--- src/rtl/fetch_stage.sv ---
// Fetch stage of the 3-stage RV32I pipeline: owns the PC, keeps one request in
// flight to a variable-latency instruction memory and fills the IF/ID register.
module fetch_stage #(
  parameter logic [31:0] RESET_PC = 32'h0000_0000
) (
  input  logic        clk,
  input  logic        rst,
  output logic        imem_req,
  output logic [31:0] imem_addr,
  input  logic        imem_valid,
  input  logic [31:0] imem_rdata,
  input  logic        stall_i,
  input  logic        redirect_i,
  input  logic [31:0] redirect_pc_i,
  output logic [31:0] if_instr_o,
  output logic [31:0] if_pc_o,
  output logic        if_valid_o
);

  localparam logic [31:0] NOP          = 32'h0000_0013;
  localparam logic [31:0] RESET_PC_ALN = {RESET_PC[31:2], 2'b00};

  localparam logic [1:0] S_REQ   = 2'd0;
  localparam logic [1:0] S_WAIT  = 2'd1;
  localparam logic [1:0] S_HOLD  = 2'd2;
  localparam logic [1:0] S_DRAIN = 2'd3;

  logic [1:0]  state_p0, state_nxt;
  logic [31:0] pc_p0, pc_nxt;
  logic        hold_vld_p0, hold_vld_nxt;
  logic [31:0] hold_instr_p0, hold_pc_p0;
  logic        hold_load;
  logic        deliver;
  logic [31:0] deliver_instr, deliver_pc;
  logic [31:0] redirect_tgt;
  logic [31:0] pc_inc;

  logic [31:0] if_instr_p1, if_pc_p1;
  logic        vld_p1;

  assign redirect_tgt = {redirect_pc_i[31:2], 2'b00};
  assign pc_inc       = pc_p0 + 32'd4;
  assign imem_req     = (state_p0 == S_REQ);
  assign imem_addr    = pc_p0;

  always_comb begin
    state_nxt     = state_p0;
    pc_nxt        = pc_p0;
    hold_vld_nxt  = hold_vld_p0;
    hold_load     = 1'b0;
    deliver       = 1'b0;
    deliver_instr = imem_rdata;
    deliver_pc    = pc_p0;
    case (state_p0)
      S_REQ: begin
        // A redirect here cannot cancel the request already issued, so drain it.
        if (redirect_i) begin
          pc_nxt    = redirect_tgt;
          state_nxt = S_DRAIN;
        end else begin
          state_nxt = S_WAIT;
        end
      end
      S_WAIT: begin
        if (redirect_i) begin
          pc_nxt    = redirect_tgt;
          state_nxt = imem_valid ? S_REQ : S_DRAIN;
        end else if (imem_valid) begin
          if (stall_i) begin
            hold_load    = 1'b1;
            hold_vld_nxt = 1'b1;
            state_nxt    = S_HOLD;
          end else begin
            deliver   = 1'b1;
            pc_nxt    = pc_inc;
            state_nxt = S_REQ;
          end
        end
      end
      S_HOLD: begin
        if (redirect_i) begin
          hold_vld_nxt = 1'b0;
          pc_nxt       = redirect_tgt;
          state_nxt    = S_REQ;
        end else if (!stall_i) begin
          deliver       = 1'b1;
          deliver_instr = hold_instr_p0;
          deliver_pc    = hold_pc_p0;
          hold_vld_nxt  = 1'b0;
          pc_nxt        = pc_inc;
          state_nxt     = S_REQ;
        end
      end
      S_DRAIN: begin
        if (redirect_i) pc_nxt = redirect_tgt;
        if (imem_valid) state_nxt = S_REQ;
      end
      default: state_nxt = S_REQ;
    endcase
  end

  // Stage p0: fetch control, PC and hold buffer
  always_ff @(posedge clk) begin
    if (rst) begin
      state_p0    <= S_REQ;
      pc_p0       <= RESET_PC_ALN;
      hold_vld_p0 <= 1'b0;
    end else begin
      state_p0    <= state_nxt;
      pc_p0       <= pc_nxt;
      hold_vld_p0 <= hold_vld_nxt;
    end
  end

  always_ff @(posedge clk) begin
    if (hold_load) begin
      hold_instr_p0 <= imem_rdata;
      hold_pc_p0    <= pc_p0;
    end
  end

  // Stage p1: IF/ID register; redirect flushes even under stall
  always_ff @(posedge clk) begin
    if (rst) begin
      if_instr_p1 <= NOP;
      if_pc_p1    <= 32'd0;
      vld_p1      <= 1'b0;
    end else if (redirect_i) begin
      if_instr_p1 <= NOP;
      if_pc_p1    <= 32'd0;
      vld_p1      <= 1'b0;
    end else if (!stall_i) begin
      if (deliver) begin
        if_instr_p1 <= deliver_instr;
        if_pc_p1    <= deliver_pc;
        vld_p1      <= 1'b1;
      end else begin
        if_instr_p1 <= NOP;
        vld_p1      <= 1'b0;
      end
    end
  end

  assign if_instr_o = if_instr_p1;
  assign if_pc_o    = if_pc_p1;
  assign if_valid_o = vld_p1;

endmodule

--- config.mk ---
export PLATFORM = asap7
export DESIGN_NAME = fetch_stage
export DESIGN_NICKNAME = d
export VERILOG_FILES = /design/src/rtl/fetch_stage.sv
export SDC_FILE = /design/constraint.sdc
export NUM_CORES = 1
export LEC_CHECK = 0
export ABC_AREA = 1
export BUFFER_PORTS_ARGS = -buffer_cell BUFx3_ASAP7_75t_R
export CAP_MARGIN = 20
export CORE_MARGIN = 1
export CORE_UTILIZATION = 50
export CORNER = WC
export CTS_BUF_LIST = BUFx4_ASAP7_75t_R
export CTS_CLUSTER_SIZE = 16
export DETAILED_ROUTE_END_ITERATION = 12
export GPL_ROUTABILITY_DRIVEN = 0
export PLACE_DENSITY_LB_ADDON = 0.12
export SYNTH_ARGS = -nofsm -noshare
export SYNTH_HDL_FRONTEND = slang
export SYNTH_SLANG_ARGS = --single-unit
--- constraint.sdc ---
# times in ps, capacitances in fF
create_clock -name clk -period 380 [get_ports clk]
set_input_delay 57 -clock clk [delete_from_list [all_inputs] [get_ports clk]]
set_output_delay 57 -clock clk [all_outputs]
set_load 1 [all_outputs]
=== Yosys cells after proc, flatten, opt, wreduce, memory -nomap -nowiden ===
Cells that the tools add are included.

* Logic and storage cells: 50
* Bits of input ports: 69
* Output and inout bits: 98
* Bits in registers: 163

* Reduce and logical (&&, ||, !) cells: 6
* Bitwise gates (word level): 1
* $add $sub $neg: 1
* Eq/ne operators: 7
* Muxes and demuxes: 28

{| class="wikitable"
|+ Operators by type and width
! cell !! count
|-
| 32-bit two-way mux || 8
|-
| 32-bit one-hot mux with 3 select lines || 1
|-
| 32-bit by 3-bit adder with 32-bit output, second input constant || 1
|-
| 2-bit two-way mux || 8
|-
| 1-bit two-way mux || 9
|-
| 2-bit one-hot mux with 4 select lines || 1
|-
| 3-bit != test, second input constant || 2
|-
| 2-bit equality test, second input constant || 2
|-
| 2-bit AND reduction || 2
|-
| 2-bit OR reduction || 2
|-
| 3-bit AND reduction || 1
|-
| 2-bit by 1-bit equality test with 1-bit output, second input constant || 1
|-
| 2-bit zero test || 1
|-
| 2-bit by 1-bit != test with 1-bit output, second input constant || 1
|-
| 2-bit != test, second input constant || 1
|-
| 1-bit one-hot mux with 2 select lines || 1
|-
| 1-bit NOT || 1
|}

=== Longest topological paths before layout ===
Gate-level depths: netlist (run 1).

* Depth in word-level cells: 5
* Depth in mapped cells: 10
* Mapped depth without buffers: 9

=== Worst setup path before layout (run 1) ===
No wires, ideal clock.

* Path kind: register to register
* Start point: reg state_p0[0]
* End point: reg if_pc_p1[10], in the netlist if_pc_o[10]
* Path buffers: 2
* Data required time: 351.7 ps
* Slack: -42.6 ps
* Library setup time: 28.3 ps
* Clock period less this slack: 422.6 ps
* Cell stages (with the launch flop): 10
* Data arrival time: 394.3 ps
* Cell sequence: DFFHQNx1 -> AND2x4 -> NOR2x2 -> NAND2x2 -> INVx3 -> AND3x1 -> BUFx4f -> BUFx3 -> OA21x2 -> OA21x2

* Longest elaborated chain between the ends: 3
* Elaborated cells on any way between the ends: 5
* Classes of those cells: eq/ne (2); mux (2); reduce/logical (1)

{| class="wikitable"
|+ RTL lines
! element !! line !! RTL
|-
| start: declaration || 28 || <nowiki>logic [1:0] state_p0, state_nxt;</nowiki>
|-
| start signal: assignment || 109 || <nowiki>state_p0 <= state_nxt;</nowiki>
|-
| 2-bit equality test or 2-bit by 1-bit equality test with 1-bit output (tied branches) || -- ||
|-
| 1-bit one-hot mux with 2 select lines || 54 || <nowiki>case (state_p0)</nowiki>
|-
| 2-bit AND reduction (no line) || -- ||
|-
| end signal: assignment || 135 || <nowiki>if_pc_p1 <= deliver_pc;</nowiki>
|-
| end: declaration || 38 || <nowiki>logic [31:0] if_instr_p1, if_pc_p1;</nowiki>
|}

Parallel ways exist; a longest one is shown, timed or not.
A chain may end at the register's enable or synchronous reset.

=== Worst setup path after layout (run 1) ===
* Start point: reg state_p0[1]
* End point: reg pc_p0[2], in the netlist imem_addr[2]

* Longest elaborated chain between the ends: 4
* Elaborated cells on any way between the ends: 9
* Classes of those cells: eq/ne (5); mux (1); reduce/logical (3)

{| class="wikitable"
|+ RTL lines
! element !! line !! RTL
|-
| 2-bit equality test or 2-bit zero test (tied branches) || 54 ||
|-
| 2-bit OR reduction (no line) || -- ||
|-
| 2-bit by 1-bit != test with 1-bit output (no line) || -- ||
|-
| 2-bit AND reduction (no line) || -- ||
|-
| end signal: assignment || 110 || <nowiki>pc_p0 <= pc_nxt;</nowiki>
|-
| end: declaration || 29 || <nowiki>logic [31:0] pc_p0, pc_nxt;</nowiki>
|}

Parallel ways exist; a longest one is shown, timed or not.

==> results of run 1 <==
[placed cells by master, fill, tap and decap left out, types with 3 or more instances in the layout]
cell type	n
NOR2x1	204
BUFx3	185
AO21x1	169
DFFHQNx1	157
BUFx2	140
OA21x2	85
INVx1	79
NAND2x1	64
AND2x2	58
AOI21x1	34
BUFx12f	33
OAI21x1	30
INVx2	27
BUFx6f	24
BUFx4	18
INVx3	7
BUFx4f	5
NOR2x2	4
AND3x1	4
NAND2x2	4
TIELOx1	4
AO22x2	3
NAND3x1	3
XOR2x2	3
AND4x1	3
CKINVDCx5p33	3
[registers in the layout (all words and copies together), names as in the netlist]
register / cells
if_valid_o: 1
if_instr_o: 32
hold_pc_p0: 30
imem_addr: 30
state_p0: 2
hold_instr_p0: 32
if_pc_o: 30
[logic make-up after synthesis]
logic type | Yosys count | synth area share (%)
simple gates | 349 | 25.89
compound gates | 331 | 27.27
buf+inv | 178 | 8.380
flops | 157 | 38.02
xor+xnor | 3 | 0.3996
other cells | 1 | 0.03633
[layer usage]
| metal | routed length (µm) | up-vias | part of all wire (%) |
|---|---|---|---|
| M7 | 0 | - | 0 |
| M1 | - | 3932 | - |
| M2 | 1094 | 5025 | 40 |
| M4 | 240 | 104 | 8.8 |
| M6 | 0 | 0 | 0 |
| M3 | 1309 | 455 | 48 |
| M5 | 90 | 0 | 3.3 |
[worst max-delay path, stage by stage (launching register included)]
cell and delay [ps]:
DFFHQNx1 102, INVx2 28, BUFx6f 32, NOR2x2 15, NAND2x1 15, AOI21x1 54, INVx3 44, AO21x1 47
AO21x1 35, AND2x2 29
[final cells by class]
| type | instances | area share, % |
|---|---|---|
| multi-input combinational | 683 | 39.84 |
| sequential | 157 | 28.09 |
| timing repair buffer | 387 | 24.01 |
| inverter | 111 | 3.444 |
| tap | 114 | 2.040 |
| clock inverter | 14 | 1.342 |
| clock buffer | 18 | 1.127 |
| tie | 4 | 0.1073 |
[path summary, 6_finish.rpt]
path	startpoint	end	slack, ps	depth (start not counted)
setup / recovery	state_p0[1]$_SDFFE_PP0P_	imem_addr[2]$_SDFFE_PP0P_	-25	9
hold / removal	rst	imem_addr[3]$_SDFFE_PP0P_	8	3
setup reg to reg	state_p0[1]$_SDFFE_PP0P_	imem_addr[2]$_SDFFE_PP0P_	-25	9
hold reg to reg	if_instr_o[1]$_SDFFE_PP1N_	if_instr_o[1]$_SDFFE_PP1N_	103	2
[power groups by stage]
stage | clock, mW | combinational (mW) | sequential (mW)
global placement | 0 | 0.330 | 0.599
finish | 0.240 | 0.388 | 0.583
detailed placement | 0 | 0.332 | 0.599
CTS | 0.243 | 0.376 | 0.583
global route | 0.255 | 0.407 | 0.588
floorplan | 0 | 0.257 | 0.596
[per-stage QoR]
| step | area, µm² | worst slack [ps] | instances |
|---|---|---|---|
| finish | 163.0 | -24.93 | 1488 |
| CTS | 159.8 | -28.08 | 1469 |
| floorplan | 121.1 | -35.39 | 1022 |
| global placement | 142.7 | -28.05 | 1333 |
| global route | 163.0 | -42.03 | 1488 |
| detailed placement | 142.7 | -31.55 | 1333 |
[timing repair]
item	in CTS	in global routing
setup endpoints to repair	163	180
cloned	13	2
pin swaps	48	14
endpoints found under the hold margin	56	7
setup buffers	5	14
resized for setup	106	65
hold buffers	86	7
==> impl_metrics.tcl, run 1 <==
set metrics [dict create \
    start_util_pct 50.66 \
    cts_buffer_depth 2 \
    post-route-period-util_pct 106.6 \
    critPathLaunchType "flip-flop" \
    fin_util_pct 68.57 \
    cts.sinks 157 \
    hold_class "input port to flip-flop" \
    drive_gt1_share_pct 44.61 \
    drt_iter0_drc 142 \
    power_frac_comb_pct 32.0 \
    crit_fanout 7 \
    ys_warn_count 1 \
    insertion_delay_ps 114 \
    synth_area_leader_cell "DFFHQNx1" \
    overflow 0 \
    syn_avg_cell_area_um2 0.1182 \
    grtUsageTotal_pct 10.76 \
    seqPwrFrac_pct 48.1 \
    die_y_um 17.52 \
    cts_root_buf "BUFx4" \
    cts_htree_levels 4 \
    clk_pin_slew_ps 44 \
    timing.final.crit_period_ps 404.9 \
    fp.dieW_um 17.52 \
    area_growth_pct 35.37 \
    synth_top_cell_area_share_pct 38.02 \
    dp_hpwl_um 1815 \
    ys_types 30 \
    grt_use_m3_pct 21.54 \
    yosysMostFrequentCell "NOR2x1" \
    drt_first_pass_iters 4 \
    intPower_mw 0.8245 \
    globalRoutem4Util_pct 2.925 \
    p_clk_share_pct 19.8 \
    power.share.switching_pct 31.71 \
    rows 57 \
    io_buffers 160 \
    fillers 1326 \
    finalMaxSlewViolations 0 \
    setup_viol 153 \
    final.setup.tns_ps -1934 \
    seq_area_um2 45.78 \
    critPathArrivalTime_ps 515 \
    ys_top_cells_by_area "DFFHQNx1, NOR2x1, AO21x1, OA21x2, NAND2x1" \
    numCtsBuffers 17 \
    antenna_cells 0 \
    ys_seq_elements 157 \
    die-area_um2 306.8 \
    ant_nets 0 \
    power.density_nw_per_um2 7430 \
    cp.required_ps 490 \
    grt_max_degree 39 \
    worst_pin_slew_ps 178.3 \
    synth_cells 1019 \
    drt-total-wl_um 2734 \
    critPathCaptureType "flip-flop" \
    max_freq_mhz 2470 \
    cts_tree "done" \
    layout.nets 1430 \
    syn-cell-area_um2 120.4 \
    outcome "complete, but fails checks" \
    switchingPower_mw 0.3840 \
    synthArstFlopShare_pct 0 \
    slew_headroom_pct 44.27 \
    via_count 9516 \
    peakVddDrop_mv 3.087 \
    cap_viol_max_count 0 \
    wl_per_cell_um 1.837 \
    crit_type "flip-flop to flip-flop" \
    grt-busiest-layer "M2" \
    post-route-drc-count 0 \
    synth_common_cells "NOR2x1, AO21x1, DFFHQNx1" \
    grt_util_m2_pct 25.30 \
    core-area_um2 237.7 \
    synth_seq_area_share_pct 38.02 \
    grt_pass1_vias 8937 \
    total_power_mw 1.211 \
    holdWs_ps 8.209 \
    violations "negative setup slack" \
    hold_viol 0 \
    avgViaCountPerCell 6.395 \
    synth_ff_type "DFFHQNx1" \
    rsz0062_at_grt "true" \
    finClkSkew_ps 9.021 \
    setup_ws_ps -24.93 \
    multiInputGateArea_um2 64.94 \
    p_leak_nw 2461 \
    ios 167 \
    grt_pass1_wl_um 4276 \
]
(Power assumes the default switching activity.)
==> run 2: changes to the inputs <==
BUFFER_PORTS_ARGS = -buffer_cell BUFx2_ASAP7_75t_R   (was -buffer_cell BUFx3_ASAP7_75t_R)
PLACE_DENSITY = 0.84   (was default)
PLACE_DENSITY_LB_ADDON = default   (was 0.12)
==> impl_metrics.tcl, run 2 (same netlist as run 1, synthesis figures left out) <==
set metrics [dict create \
    total_power_mw 1.273 \
    cp.required_ps 501 \
    power.density_nw_per_um2 7638 \
    r2r-start "state_p0[1]$_SDFFE_PP0P_" \
    ant_nets 0 \
    cp-endpoint "imem_addr[2]$_SDFFE_PP0P_" \
    cap_viol_max_count 0 \
    peakVddDrop_mv 3.368 \
    crit_fanout 6 \
    setup_ws_ps -34.55 \
    violations "negative setup slack" \
    finClkSkew_ps 9.807 \
    dp_slack_ps -37.21 \
    grtUsageTotal_pct 10.72 \
    globalRoutem4Util_pct 2.977 \
    timing.final.crit_period_ps 414.6 \
    outcome "complete, but fails checks" \
    drive_gt1_share_pct 49.21 \
    drt_iter0_drc 137 \
    layout.nets 1442 \
    crit_type "flip-flop to flip-flop" \
    grt_pass1_wl_um 4293 \
    dp_hpwl_um 1875 \
    io_buffers 160 \
    via_count 9950 \
    slew_headroom_pct 38.62 \
    rows 57 \
    drt-total-wl_um 2960 \
    grt_use_m3_pct 23.39 \
    max_freq_mhz 2412 \
    start_util_pct 50.66 \
    critPathLaunchType "flip-flop" \
    numCtsBuffers 17 \
    overflow 0 \
    area_growth_pct 38.41 \
    hold_class "input port to flip-flop" \
    post-route-period-util_pct 109.1 \
    core-area_um2 237.7 \
    final.setup.tns_ps -2844 \
    grt_util_m2_pct 23.25 \
    grt_pass1_vias 9171 \
    p_leak_nw 2458 \
    finalMaxSlewViolations 0 \
    grt-busiest-layer "M3" \
    rsz0062_at_grt "true" \
    fin_util_pct 70.11 \
    reg2reg_slack_ps -35 \
    die_y_um 17.52 \
    final_cell_mix "BUFx2, AO21x1, DFFHQNx1, NOR2x1, OA21x2" \
    hp-start "redirect_pc_i[12]" \
    grt_max_degree 52 \
    avgViaCountPerCell 6.633 \
    startpoint "state_p0[1]$_SDFFE_PP0P_" \
    worst_pin_slew_ps 196.4 \
    insertion_delay_ps 116 \
    post-route-drc-count 0 \
    fp.dieW_um 17.52 \
    cts_htree_levels 4 \
    cts_tree "done" \
    clk_pin_slew_ps 45 \
    mostFrequentLayoutCell "BUFx2" \
    cts_buffer_depth 2 \
    cts_root_buf "BUFx4" \
    antenna_cells 0 \
    rr_endpoint "imem_addr[2]$_SDFFE_PP0P_" \
    hold_viol 0 \
    cts.sinks 157 \
    ff2ff_path_depth 10 \
    drt_first_pass_iters 4 \
    setup_viol 155 \
    critPathArrivalTime_ps 535 \
    ios 167 \
    die-area_um2 306.8 \
    wl_per_cell_um 1.973 \
    critPathCaptureType "flip-flop" \
]
run 2: per-layer routing:
metal  part of all wire, %  wire length, µm
M4                      11              319
M3                      53             1571
M6                       0                0
M7                       0                0
M5                     2.8               82
M2                      33              987
run 2: worst max-delay path, cell delays in order, from the launching register on:
cell and delay, ps:
DFFHQNx1 102, INVx2 24, BUFx6f 31, NOR2x2 17
NAND2x1 16, AOI21x1 58, INVx2 29, BUFx6f 36
AO21x1 39, AO21x1 34, AND2x2 29
run 2: worst min-delay path by stage:
stage / endpoint / slack, ps / cells past startpoint
global placement: hold_instr_p0[17]$_DFFE_PP_ / 98 / 2
finish: imem_addr[12]$_SDFFE_PP0P_ / 4 / 4
CTS: imem_addr[28]$_SDFFE_PP0P_ / 0.08 / 4
floorplan: hold_instr_p0[0]$_DFFE_PP_ / 70 / 1
detailed placement: hold_instr_p0[17]$_DFFE_PP_ / 98 / 2
global route: imem_addr[31]$_SDFFE_PP0P_ / -0.5 / 4
run 2: what timing repair did:
item | 4_1_cts | 5_1_grt
setup endpoints to repair | 171 | 176
hold buffers | 86 | 6
gates cloned | 11 | 8
pin swaps | 36 | 19
gates resized for setup | 99 | 141
endpoints found under the hold margin | 57 | 6
setup buffers | 9 | 14
run 2: cell type report:
class | count | area [µm²]
fillers | 966 | 71.03
clock inverters | 15 | 3.572
inverters | 111 | 5.584
flip-flops and latches | 157 | 45.78
well taps | 114 | 3.324
repair buffers | 399 | 38.10
clock buffers | 17 | 1.735
multi-input cells | 683 | 68.38
tie cells | 4 | 0.1750
run 2: power breakdown:
group          switching, mW  internal, mW  total [mW]
logic                  0.172         0.237       0.411
clock network          0.168        0.0881       0.257
registers             0.0863         0.519       0.605
total                  0.426         0.844        1.27
run 2: stage by stage:
| stage | instance area, µm² | instances | hold WS [ps] |
|---|---|---|---|
| 6_report | 166.6 | 1500 | 4.111 |
| 5_1_grt | 166.6 | 1500 | -0.4909 |
| 4_1_cts | 157.6 | 1472 | 0.08485 |
| 3_5_place_dp | 140.2 | 1334 | 97.87 |
| 3_3_place_gp | 140.2 | 1334 | 98.00 |
| 2_1_floorplan | 121.1 | 1022 | 69.73 |
==> run 3: changes to the inputs <==
BUFFER_PORTS_ARGS = -buffer_cell BUFx4_ASAP7_75t_R   (was -buffer_cell BUFx2_ASAP7_75t_R)
SETUP_SLACK_MARGIN = 40.0   (was default)
==> impl_metrics.tcl, run 3 (same netlist as run 1, synthesis figures left out) <==
set metrics [dict create \
    hold_class "input port to flip-flop" \
    reg2reg_slack_ps -36 \
    startpoint "state_p0[1]$_SDFFE_PP0P_" \
    grtUsageTotal_pct 11.37 \
    layout.nets 1489 \
    cts_buffer_depth 2 \
    post-route-period-util_pct 109.4 \
    antenna_cells 0 \
    crit_fanout 5 \
    p_leak_nw 2868 \
    mostFrequentLayoutCell "BUFx2" \
    cp-endpoint "if_instr_o[1]$_SDFFE_PP1N_" \
    crit_type "flip-flop to flip-flop" \
    grt_pass1_vias 9220 \
    seqPwrFrac_pct 45.1 \
    cts_root_buf "BUFx4" \
    start_util_pct 50.66 \
    power.density_nw_per_um2 7519 \
    final_cell_mix "BUFx2, AO21x1, DFFHQNx1, BUFx4, NOR2x1" \
    r2r-start "state_p0[1]$_SDFFE_PP0P_" \
    dp_hpwl_um 1881 \
    drt-total-wl_um 3261 \
    power_frac_comb_pct 34.7 \
    drt_iter0_drc 161 \
    grt_max_degree 37 \
    violations "negative setup slack" \
    design_area_um2 178.7 \
    setup_viol 154 \
    critPathArrivalTime_ps 506 \
    placed_cells 1325 \
    finClkSkew_ps 11.11 \
    post-route-drc-count 0 \
    dp_slack_ps -32.11 \
    grt_pass1_wl_um 4509 \
    slew_headroom_pct 45.15 \
    multiInputGateArea_um2 69.37 \
    fin_cells 1547 \
    cp.required_ps 471 \
    avgViaCountPerCell 6.666 \
    hold_viol 0 \
    switchingPower_mw 0.4539 \
    drive_gt1_share_pct 52.13 \
    outcome "complete, but fails checks" \
    cts_htree_levels 4 \
    setup_ws_ps -35.57 \
    die-area_um2 306.8 \
    ff2ff_path_depth 9 \
    die_y_um 17.52 \
    hold_depth 4 \
    cp_common_cell "BUFx6f" \
    fillers 863 \
    power.share.switching_pct 33.78 \
    max_freq_mhz 2406 \
    cap_viol_max_count 0 \
    rr_endpoint "if_instr_o[1]$_SDFFE_PP1N_" \
    intPower_mw 0.8870 \
    rows 57 \
    total_power_mw 1.344 \
    insertion_delay_ps 117 \
    io_buffers 160 \
    worst_pin_slew_ps 175.5 \
    rsz0062_at_grt "true" \
    dpl-instance-area_um2 144.6 \
    p_clk_share_pct 20.2 \
    critPathLaunchType "flip-flop" \
    cts_tree "done" \
    ant_nets 0 \
    ios 167 \
    hp-start "redirect_pc_i[10]" \
    holdWs_ps 5.923 \
    core-area_um2 237.7 \
    numCtsBuffers 17 \
    crit_slowest_cell "DFFHQNx1" \
    finalMaxSlewViolations 0 \
    via_count 10310 \
    seq_area_um2 45.78 \
    clk_pin_slew_ps 50 \
    fp.dieW_um 17.52 \
    overflow 0 \
    area_growth_pct 48.43 \
    crit_chain "AND2x4 > NOR2x2 > NAND2x2 > INVx4 > AND3x4 > BUFx6f > BUFx6f > AO22x2 > NAND2x1" \
    timing.final.crit_period_ps 415.6 \
    critPathCaptureType "flip-flop" \
    drt_first_pass_iters 3 \
    peakVddDrop_mv 3.340 \
    max_stage_delay_ps 105 \
    cts.sinks 157 \
    wl_per_cell_um 2.108 \
]
-- run 3: cell count changes in the layout (fill, tap and decap cells not counted), moves of 3 or more --
cell / previous run / this run
NAND2x1: 65 / 62
CKINVDCx5p33: 5 / 2
AND2x2: 58 / 55
BUFx2: 305 / 175
AND2x4: 1 / 4
NOR2x1: 146 / 135
BUFx3: 28 / 36
NAND2x2: 3 / 6
BUFx6f: 21 / 55
INVx2: 21 / 18
INVx1: 80 / 76
NOR2x2: 62 / 73
BUFx4: 17 / 146
BUFx4f: 8 / 13
-- run 3: metrics by stage --
step           TNS, ps  util [%]
2_1_floorplan    -2479         -
5_1_grt          -4673     75.19
3_5_place_dp     -2150     60.85
4_1_cts          -1777     70.67
3_3_place_gp     -1357     60.85
6_report         -3611     75.19
-- run 3: power groups by stage --
| stage | clock network [mW] | registers, mW | logic, mW |
|---|---|---|---|
| after floorplan | 0 | 0.596 | 0.259 |
| after global placement | 0 | 0.598 | 0.331 |
| after detailed placement | 0 | 0.599 | 0.335 |
| after CTS | 0.269 | 0.601 | 0.411 |
| after global routing | 0.283 | 0.611 | 0.483 |
| final | 0.272 | 0.606 | 0.466 |
-- run 3: timing repair --
action / 4_1_cts / 5_1_grt
gates cloned: 19 / 5
setup buffers: 39 / 71
pin swaps: 17 / 30
endpoints found under the hold margin: 47 / 20
gates resized for setup: 241 / 110
endpoints found under the setup margin: 186 / 196
hold buffers: 36 / 20
-- run 3: cell type report --
cell class              count  area share [%]
clock buffers              17          0.9709
clock inverters            15           2.309
inverters                 111           3.288
multi-input cells         683           38.82
flip-flops and latches    157           25.62
well taps                 114           1.860
tie cells                   4         0.09790
repair buffers            445           26.96
repair inverters            1         0.08159
-- run 3: worst max-delay path: cells and delay by family (launching register included) --
family | cells | cell delay [ps]
flip-flops | 1 | 105
AND/OR/NAND/NOR | 5 | 162
buffers and inverters | 3 | 80
AO/OA/AOI/OAI | 1 | 40
-- run 3: layer usage --
layer  vias to the layer above  wire length [µm]  track usage [%]
M7                           -                 0                0
M4                         116               372            3.272
M5                           0               119            2.842
M6                           0                 0                0
M2                        5428              1071            24.64
M3                         718              1698            24.38
M1                        4050                 -                -
-- run 3: worst min path at each step --
| stage | to |
|---|---|
| floorplan | hold_instr_p0[0]$_DFFE_PP_ |
| global placement | if_instr_o[4]$_SDFFE_PP1N_ |
| detailed placement | hold_instr_p0[1]$_DFFE_PP_ |
| CTS | imem_addr[3]$_SDFFE_PP0P_ |
| global route | hold_instr_p0[7]$_DFFE_PP_ |
| finish | imem_addr[10]$_SDFFE_PP0P_ |
